$ cat config.mk
export PLATFORM = asap7
export DESIGN_NAME = trace_compare
export DESIGN_NICKNAME = d
export VERILOG_FILES = /design/src/rtl/trace_pkg.sv /design/src/rtl/trace_compare.sv
export SDC_FILE = /design/constraint.sdc
export NUM_CORES = 1
export LEC_CHECK = 0
export BUFFER_PORTS_ARGS = -buffer_cell BUFx2_ASAP7_75t_R
export CAP_MARGIN = 20
export CORE_AREA = 1 1 5.1 5.3
export CORNER = WC
export DETAILED_ROUTE_END_ITERATION = 12
export DIE_AREA = 0 0 6.1 6.3
export PLACE_DENSITY_LB_ADDON = 0.08
export SLEW_MARGIN = 20
export SYNTH_ARGS = -nofsm -noshare
export SYNTH_HDL_FRONTEND = slang
export SYNTH_SLANG_ARGS = --single-unit
$ cat constraint.sdc
# times in ps, capacitances in fF
create_clock -name vclk -period 2770
set_clock_uncertainty 15 [all_clocks]
set_input_delay 831 -clock vclk [all_inputs]
set_output_delay 831 -clock vclk [all_outputs]
set_load 2 [all_outputs]
$ cat src/rtl/trace_pkg.sv
// rtl/trace_pkg.sv - shared grid types, round states and popcount for the trace round checker
package trace_pkg;

  localparam int GRID_DIM   = 4;
  localparam int GRID_CELLS = GRID_DIM * GRID_DIM;

  typedef logic [GRID_CELLS-1:0] trace_t;

  typedef enum logic [2:0] {
    IDLE,
    SHOW,
    INPUT,
    JUDGE,
    RESULT
  } state_e;

  function automatic logic [4:0] popcount(input trace_t t);
    logic [4:0] cnt;
    cnt = '0;
    for (int i = 0; i < GRID_CELLS; i++) begin
      cnt = cnt + {4'b0000, t[i]};
    end
    return cnt;
  endfunction

endpackage

$ cat src/rtl/trace_compare.sv
// rtl/trace_compare.sv - number of cells that differ between two grids
module trace_compare
  import trace_pkg::*;
(
  input  trace_t     a_i,
  input  trace_t     b_i,
  output logic [4:0] mismatch_count_o
);

  assign mismatch_count_o = popcount(a_i ^ b_i);

endmodule

# Word level (Yosys, flattened, before mapping)
# Cells that the tools add are included.
totals:
  elab_cells: 16
  reg_bits: 0
classes:
  addsub: 15
  n_bitwise: 1
ops:
  columns: ["cell", "n"]
  rows:
  - ["5-bit by 1-bit adder with 5-bit output", 11]
  - ["16-bit bitwise XOR", 1]
  - ["4-bit by 1-bit adder with 5-bit output", 1]
  - ["3-bit by 1-bit adder with 4-bit output", 1]
  - ["2-bit by 1-bit adder with 3-bit output", 1]
  - ["1-bit by 1-bit adder with 2-bit output", 1]

# Longest topological paths before layout
# Gate-level depths: netlist of run 1.
logic_depth:
  ltp_word: 16
  depth_mapped: 12
  ltp_nobuf: 12

# Least setup slack after synthesis of run 1
# OpenSTA, ideal clock, no wires.
synth_path:
  path_kind: "input-to-output"
  start: "in b_i[1]"
  end: "out mismatch_count_o[2]"
  arrival_time_ps: 1536.2
  path_buffers: 0
  required_time_ps: 1924.0
  setup_slack_ps: 387.8
  stages: 12
  cell_sequence: "XOR2x2 FAx1 INVx1 FAx1 INVx1 FAx1 INVx1 FAx1 OR2x2 FAx1 XNOR2x2 XNOR2x2"
synth_via:
  elab_chain_len: 16
synth_rtl:
  columns: ["item", "line", "source"]
  rows:
  - ["start, declared", "trace_compare.sv:6", "input trace_t b_i,"]
  - ["16-bit bitwise XOR", "trace_compare.sv:10", "assign mismatch_count_o = popcount(a_i ^ b_i);"]
  - ["1-bit by 1-bit adder with 2-bit output", "trace_pkg.sv:21", "cnt = cnt + {4'b0000, t[i]};"]
  - ["2-bit by 1-bit adder with 3-bit output", "trace_pkg.sv:21", null]
  - ["3-bit by 1-bit adder with 4-bit output", "trace_pkg.sv:21", null]
  - ["4-bit by 1-bit adder with 5-bit output", "trace_pkg.sv:21", null]
  - ["5-bit by 1-bit adder with 5-bit output (11 in series)", "trace_pkg.sv:21", null]
  - ["end, declared", "trace_compare.sv:7", "output logic [4:0] mismatch_count_o"]
# No other way between the ends.

# Final worst setup path of run 1
# Same ends and word-level chain as after synthesis.

==> flow_metrics.env, run 1 <==
export IMPL_hp_start="a_i[2]"
export IMPL_crit_arrival_ps=1631
export IMPL_layout_drive_gt1_share_pct=69.7
export IMPL_ff_latch_area_sq_um=0
export IMPL_nFillCells=113
export IMPL_grt_setup_unrepaired="false"
export IMPL_synth_compound_area_share_pct=6.95
export IMPL_antenna_cells=0
export IMPL_cts_hold_buf=0
export IMPL_syn_to_final_growth_pct=50.1
export IMPL_ys_seq_area_share_pct=0
export IMPL_start_util_pct=43.5
export IMPL_grt_total_usage_pct=4.24
export IMPL_crit_family="adder cells"
export IMPL_dr_wl_m4_um=15
export IMPL_core_area_sq_um=16.4
export IMPL_max_stage_delay_ps=130
export IMPL_first_iter_violations=6
export IMPL_hold_path_class="input pin to primary output"
export IMPL_min_to="mismatch_count_o[0]"
export IMPL_dp_slack_ps=275
export IMPL_yosys_area_share_simple_pct=11.2
export IMPL_crit_fanout=4
export IMPL_synth_warning_count=1
export IMPL_vias=524
export IMPL_fmax_mhz=404
export IMPL_dieArea_sq_um=38.4
export IMPL_synthesis_nets=94
export IMPL_final_setup_viol_count=0
export IMPL_finish_utilization_pct=65.2
export IMPL_cpMaxStageDelayCell="FAx1"
export IMPL_flops_and_latches=0
export IMPL_worst_setup_path_start_kind="input pin"
export IMPL_wl_per_cell_um=1.02
export IMPL_placed_cells=119
export IMPL_crit_top_cell="FAx1"
export IMPL_synth_xor_area_share_pct=47.6
export IMPL_synth_comb_area_leader="XOR/XNOR gates"
export IMPL_hold_violations=0
export IMPL_grt_max_degree=5
export IMPL_maxCapViolCount=0
export IMPL_grt_pass1_wl_um=223
export IMPL_dieWidth_um=6.10
export IMPL_first_global_vias=657
export IMPL_avgSynthCellArea_sq_um=0.137
export IMPL_routed_top_layer="M5"
export IMPL_hold_depth=4
export IMPL_dieHeight_um=6.30
export IMPL_wl_m2_um=34
export IMPL_final_cells=119
export IMPL_dp_hpwl_um=127
export IMPL_place_congestion=0.495
export IMPL_drt_total_wl_um=121
export IMPL_final_setup_tns_ps=0
export IMPL_crit_chain="BUFx2, XOR2x2, FAx1, INVx1, FAx1, INVx1, FAx1, INVx1, FAx1, OR2x2, FAx1, XNOR2x2, XNOR2x2, BUFx2"
export IMPL_nNetsFinal=133
export IMPL_io_pins=37
export IMPL_clock_buffers=0
export IMPL_drc=0
export IMPL_required_ps=1924
export IMPL_crit_type="input pin to primary output"
export IMPL_slew_violations=0
export IMPL_synth_cell_types=15
export IMPL_setup_slack_ps=293
export IMPL_outcome="completed"
export IMPL_synth_fa_ha_area_share_pct=28.6
export IMPL_vias_per_cell=4.40
export IMPL_syn_area_sq_um=7.13
export IMPL_synth_cells=52
export IMPL_worst_path_buf_inv=5
export IMPL_dr_pass1_iters=2
export IMPL_postCtsSetupRepairBufs=0
export IMPL_final_common_cell="BUFx2"
export IMPL_drtAntennaViolNets=0
export IMPL_post_route_period_util_pct=89.4
export IMPL_m3_length_um=57
export IMPL_relSlewSlack_pct=54.9
export IMPL_crit_path_end_kind="primary output"
export IMPL_worst_pin_slew_ps=144
export IMPL_rows=15
export IMPL_port_buffers=37
export IMPL_grt_ovfl_total=0
export IMPL_post_route_min_period_ps=2477
export IMPL_cts_resized=0
export IMPL_final_cell_mix="BUFx2 (37), XOR2x2 (16), FAx1 (10), INVx1 (9), XNOR2x2 (3)"
[synthesized netlist by cell type]
library cell	number	area, sq um
OR3x1	2	0.175
OR2x4	1	0.117
AND3x1	1	0.0875
AO33x2	1	0.146
XNOR2x2	3	0.481
OR2x2	2	0.175
XOR2x2	16	2.57
FAx1	10	2.04
XNOR2x1	2	0.350
OA22x2	1	0.146
OAI21x1	1	0.117
AO21x1	1	0.0875
INVx1	9	0.394
NOR3x1	1	0.160
AND2x2	1	0.0875
[area by class of cell]
class	count	area, sq um	area share (%)
Timing Repair Buffer	37	2.70	25.2
Multi-Input combinational cell	43	6.74	62.9
Inverter	9	0.394	3.68
Tap cell	30	0.875	8.17
[per-stage QoR]
stage / instance area, sq um / hold slack, ps
6_report: 10.7 / 1763
5_1_grt: 10.7 / 1766
4_1_cts: 10.7 / 1764
3_5_place_dp: 10.7 / 1764
3_3_place_gp: 10.7 / 1762
2_1_floorplan: 7.13 / 1708
[cell families (layout without fill, tap and decap cells)]
logic type | Yosys count | count (layout)
and+or+nand+nor | 8 | 8
adders and majority gates | 10 | 10
xor gates and xnor gates | 21 | 21
buffers and inverters | 9 | 46
AOI/OAI and AO/OA | 4 | 4
[layer usage]
metal	vias to the layer above	GRT usage, %
M2	262	7.02
M3	37	9.03
M1	209	-
M5	0	2.29
M6	0	0
M7	-	0
M4	16	2.29
[worst max-delay path by stage]
stage	end	from	cells past startpoint	slack (ps)
CTS	mismatch_count_o[2]	b_i[1]	14	275
detailed placement	mismatch_count_o[2]	b_i[1]	14	275
global placement	mismatch_count_o[2]	b_i[1]	14	286
floorplan	mismatch_count_o[2]	b_i[1]	12	388
finish	mismatch_count_o[2]	b_i[1]	14	293
global route	mismatch_count_o[2]	b_i[1]	14	240
Power of run 1 is not shown: default switching activity piles up to over one toggle a cycle in this logic, so the estimate is an artifact.
==> inputs of run 2 (changes only) <==
--- a/config.mk
+++ b/config.mk
@@ -9,6 +9,6 @@
 export CAP_MARGIN = 20
-export CORE_AREA = 1 1 5.1 5.3
+export CORE_MARGIN = 1
+export CORE_UTILIZATION = 35
 export CORNER = WC
 export DETAILED_ROUTE_END_ITERATION = 12
-export DIE_AREA = 0 0 6.1 6.3
 export PLACE_DENSITY_LB_ADDON = 0.08
==> constraint.sdc (replaced) <==
# times in ps, capacitances in fF
create_clock -name vclk -period 2770
set_clock_uncertainty 15 [all_clocks]
set_input_delay 277 -clock vclk [all_inputs]
set_output_delay 277 -clock vclk [all_outputs]
set_load 2 [all_outputs]
==> flow_metrics.env, run 2 (synthesis gave the netlist of run 1 again) <==
export IMPL_outcome="completed"
export IMPL_worst_setup_path_start_kind="input pin"
export IMPL_placed_cells=121
export IMPL_final_common_cell="BUFx2"
export IMPL_slew_violations=0
export IMPL_rows=16
export IMPL_grt_ovfl_total=0
export IMPL_hold_path_class="input pin to primary output"
export IMPL_port_buffers=37
export IMPL_dieArea_sq_um=42.4
export IMPL_hold_worst_slack_ps=654
export IMPL_cpMaxStageDelayCell="FAx1"
export IMPL_grt_total_usage_pct=3.80
export IMPL_drt_total_wl_um=116
export IMPL_worst_pin_slew_ps=145
export IMPL_drtAntennaViolNets=0
export IMPL_vias_per_cell=4.28
export IMPL_flops_and_latches=0
export IMPL_dr_wl_m4_um=26
export IMPL_first_global_vias=626
export IMPL_start_util_pct=36.8
export IMPL_core_area_sq_um=19.4
export IMPL_io_pins=37
export IMPL_layout_drive_gt1_share_pct=69.7
export IMPL_cts_hold_buf=0
export IMPL_post_route_min_period_ps=1360
export IMPL_dp_slack_ps=1397
export IMPL_hold_violations=0
export IMPL_worst_path_buf_inv=5
export IMPL_dr_pass1_iters=2
export IMPL_crit_fanout=4
export IMPL_dieHeight_um=6.51
export IMPL_final_cell_mix="BUFx2 (37), XOR2x2 (16), FAx1 (10), INVx1 (9), XNOR2x2 (3)"
export IMPL_nNetsFinal=133
export IMPL_final_cells=121
export IMPL_syn_to_final_growth_pct=50.9
export IMPL_clock_buffers=0
export IMPL_antenna_cells=0
export IMPL_dieWidth_um=6.51
export IMPL_final_setup_tns_ps=0
export IMPL_required_ps=2478
export IMPL_m3_length_um=46
export IMPL_wl_m2_um=31
export IMPL_final_setup_viol_count=0
export IMPL_crit_arrival_ps=1068
export IMPL_crit_chain="BUFx2, XOR2x2, FAx1, INVx1, FAx1, INVx1, FAx1, INVx1, FAx1, OR2x2, FAx1, XNOR2x2, XNOR2x2, BUFx2"
export IMPL_crit_type="input pin to primary output"
export IMPL_postCtsSetupRepairBufs=0
export IMPL_ff_latch_area_sq_um=0
export IMPL_grt_pass1_wl_um=217
export IMPL_vias=518
export IMPL_relSlewSlack_pct=54.7
export IMPL_drc=0
export IMPL_maxCapViolCount=0
export IMPL_crit_family="adder cells"
export IMPL_cts_resized=0
export IMPL_first_iter_violations=35
export IMPL_grt_max_degree=5
export IMPL_grt_setup_unrepaired="false"
export IMPL_dp_hpwl_um=127
export IMPL_fmax_mhz=735
export IMPL_crit_top_cell="FAx1"
export IMPL_crit_path_end_kind="primary output"
export IMPL_wl_per_cell_um=0.959
export IMPL_setup_slack_ps=1410
export IMPL_place_congestion=0.512
export IMPL_post_route_period_util_pct=49.1
export IMPL_max_stage_delay_ps=124
==> run 2: cell counts in the layout (fill, tap and decap cells not counted) <==
No cell type changed its count.
==> run 2: through the flow <==
stage	instance area [sq um]	utilization, %
global placement	10.8	55.6
finish	10.8	55.6
CTS	10.8	55.6
floorplan	7.13	-
global route	10.8	55.6
detailed placement	10.8	55.6
==> run 2: cell type report <==
class                           instances  area (sq um)
Timing Repair Buffer                   37          2.70
Fill cell                             106          8.60
Tap cell                               32         0.933
Multi-Input combinational cell         43          6.74
Inverter                                9         0.394
==> run 2: final timing paths <==
| kind | end | slack [ps] | start | cells past startpoint |
|---|---|---|---|---|
| min | mismatch_count_o[0] | 654 | a_i[2] | 4 |
| max | mismatch_count_o[2] | 1410 | b_i[1] | 14 |
==> run 2: layer usage <==
| metal | global-route usage [%] | part of all wire [%] |
|---|---|---|
| M6 | 0 | 0 |
| M7 | 0 | 0 |
| M4 | 3.90 | 22 |
| M3 | 6.53 | 40 |
| M2 | 6.60 | 27 |
| M5 | 2.05 | 10 |
Power of run 2 is left out for the same reason.
==> inputs of run 3 (changes only) <==
- ABC_AREA: not set -> 1
- CORE_ASPECT_RATIO: not set -> 0.75
- clock period: 2770 -> 1210 ps (I/O delays scaled with it)
==> flow_metrics.env, run 3 <==
export IMPL_vias_per_cell=4.52
export IMPL_synth_most_common_cell="XOR2x2"
export IMPL_final_setup_tns_ps=0
export IMPL_nFillCells=132
export IMPL_antenna_cells=0
export IMPL_hold_depth=4
export IMPL_wl_m2_um=51
export IMPL_final_cell_mix="BUFx2 (37), XOR2x2 (17), INVx1 (15), FAx1 (10), OAI21x1 (5)"
export IMPL_m3_length_um=56
export IMPL_synth_cells=70
export IMPL_crit_arrival_ps=929
export IMPL_yosys_top_cells_area="XOR2x2 (30%), FAx1 (23%), INVx1 (7.3%)"
export IMPL_grt_setup_unrepaired="false"
export IMPL_crit_chain="BUFx2, XOR2x2, FAx1, INVx1, FAx1, INVx1, FAx1, INVx1, FAx1, INVx1, NAND2x1, FAx1, AND3x4, BUFx2"
export IMPL_synth_compound_area_share_pct=11.7
export IMPL_nNetsFinal=149
export IMPL_setup_slack_ps=145
export IMPL_synth_cell_types=18
export IMPL_crit_type="input pin to primary output"
export IMPL_dieHeight_um=6.39
export IMPL_ys_seq_area_share_pct=0
export IMPL_dp_hpwl_um=153
export IMPL_avgSynthCellArea_sq_um=0.129
export IMPL_hold_violations=0
export IMPL_required_ps=1074
export IMPL_drt_total_wl_um=143
export IMPL_dr_pass1_iters=2
export IMPL_port_buffers=37
export IMPL_core_area_sq_um=23.6
export IMPL_crit_fanout=6
export IMPL_outcome="completed"
export IMPL_postCtsSetupRepairBufs=0
export IMPL_synth_warning_count=1
export IMPL_dpl_cell_area_sq_um=12.3
export IMPL_dieWidth_um=7.86
export IMPL_synth_top_area_share_pct=30.3
export IMPL_drtAntennaViolNets=0
export IMPL_cts_resized=0
export IMPL_first_global_vias=698
export IMPL_vias=610
export IMPL_synth_xor_area_share_pct=35.8
export IMPL_crit_top_cell="FAx1"
export IMPL_finalInstanceArea_sq_um=12.3
export IMPL_crit_path_end_kind="primary output"
export IMPL_dp_slack_ps=130
export IMPL_ff_latch_area_sq_um=0
export IMPL_wl_per_cell_um=1.06
export IMPL_grt_total_usage_pct=3.96
export IMPL_maxCapViolCount=0
export IMPL_grt_pass1_wl_um=271
export IMPL_worst_pin_slew_ps=226
export IMPL_yosysTopAreaCell="XOR2x2"
export IMPL_dieArea_sq_um=50.2
export IMPL_start_util_pct=38.1
export IMPL_dr_wl_m4_um=24
export IMPL_worst_setup_path_start_kind="input pin"
export IMPL_yosys_area_share_simple_pct=18.1
export IMPL_synth_fa_ha_area_share_pct=22.7
export IMPL_final_common_cell="BUFx2"
export IMPL_synthesis_nets=112
export IMPL_flops_and_latches=0
export IMPL_post_route_min_period_ps=1065
export IMPL_slew_violations=0
export IMPL_final_cells=135
export IMPL_relSlewSlack_pct=29.3
export IMPL_rows=15
export IMPL_grt_ovfl_total=0
export IMPL_cts_hold_buf=0
export IMPL_min_to="mismatch_count_o[0]"
export IMPL_cpMaxStageDelayCell="FAx1"
export IMPL_io_pins=37
export IMPL_drc=0
export IMPL_final_setup_viol_count=0
export IMPL_hp_start="a_i[2]"
export IMPL_yosys_top_cells_count="XOR2x2 (17), INVx1 (15), FAx1 (10), OAI21x1 (5), AOI21x1 (4)"
export IMPL_placed_cells=135
export IMPL_grt_max_degree=7
export IMPL_hold_path_class="input pin to primary output"
export IMPL_place_congestion=0.464
export IMPL_first_iter_violations=4
export IMPL_max_stage_delay_ps=154
export IMPL_fmax_mhz=939
export IMPL_synth_comb_area_leader="XOR/XNOR gates"
export IMPL_syn_area_sq_um=9.01
export IMPL_layout_drive_gt1_share_pct=61.9
export IMPL_syn_to_final_growth_pct=36.4
export IMPL_clock_buffers=0
export IMPL_post_route_period_util_pct=88.0
-- run 3: cell type report --
class | instances | area, sq um | share of cell area, %
inverters | 17 | 0.773 | 6.29
well taps | 30 | 0.875 | 7.12
repair buffers | 37 | 2.70 | 21.9
multi-input cells | 51 | 7.95 | 64.7
-- run 3: critical path: cells and delay by family --
kind	cells	cell delay, ps
AND/OR/NAND/NOR	2	87
XOR/XNOR	1	44
buffers and inverters	6	199
adder cells (fa/ha/maj)	5	476
-- run 3: worst max path at each step --
| stage | startpoint | end | slack [ps] | cells after the start |
|---|---|---|---|---|
| floorplan | b_i[1] | mismatch_count_o[4] | 302 | 12 |
| finish | b_i[7] | mismatch_count_o[4] | 145 | 14 |
| detailed placement | b_i[7] | mismatch_count_o[4] | 130 | 14 |
| global placement | b_i[7] | mismatch_count_o[4] | 145 | 14 |
| global route | b_i[7] | mismatch_count_o[4] | 92 | 14 |
| CTS | b_i[7] | mismatch_count_o[4] | 129 | 14 |
-- run 3: metal layers --
layer  part of all wire (%)  up-vias  track usage, %
M1                        -      255               -
M2                       36      300            9.67
M3                       39       41            6.22
M4                       17       14            2.48
M5                      7.7        0            1.46
M6                        0        0               0
M7                        0        -               0
-- run 3: stage by stage --
stage,util (%),hold WS [ps]
finish,52.0,352
global placement,52.0,352
floorplan,-,299
detailed placement,52.0,352
CTS,52.0,352
global route,52.0,356
-- run 3: cells by family (layout without fill, tap and decap cells) --
logic type | Yosys count | after routing
buffers and inverters | 19 | 54
and+or+nand+nor | 12 | 12
adders and majority gates | 10 | 10
AOI/OAI and AO/OA | 9 | 9
xor gates and xnor gates | 20 | 20
Power of run 3 is left out for the same reason.
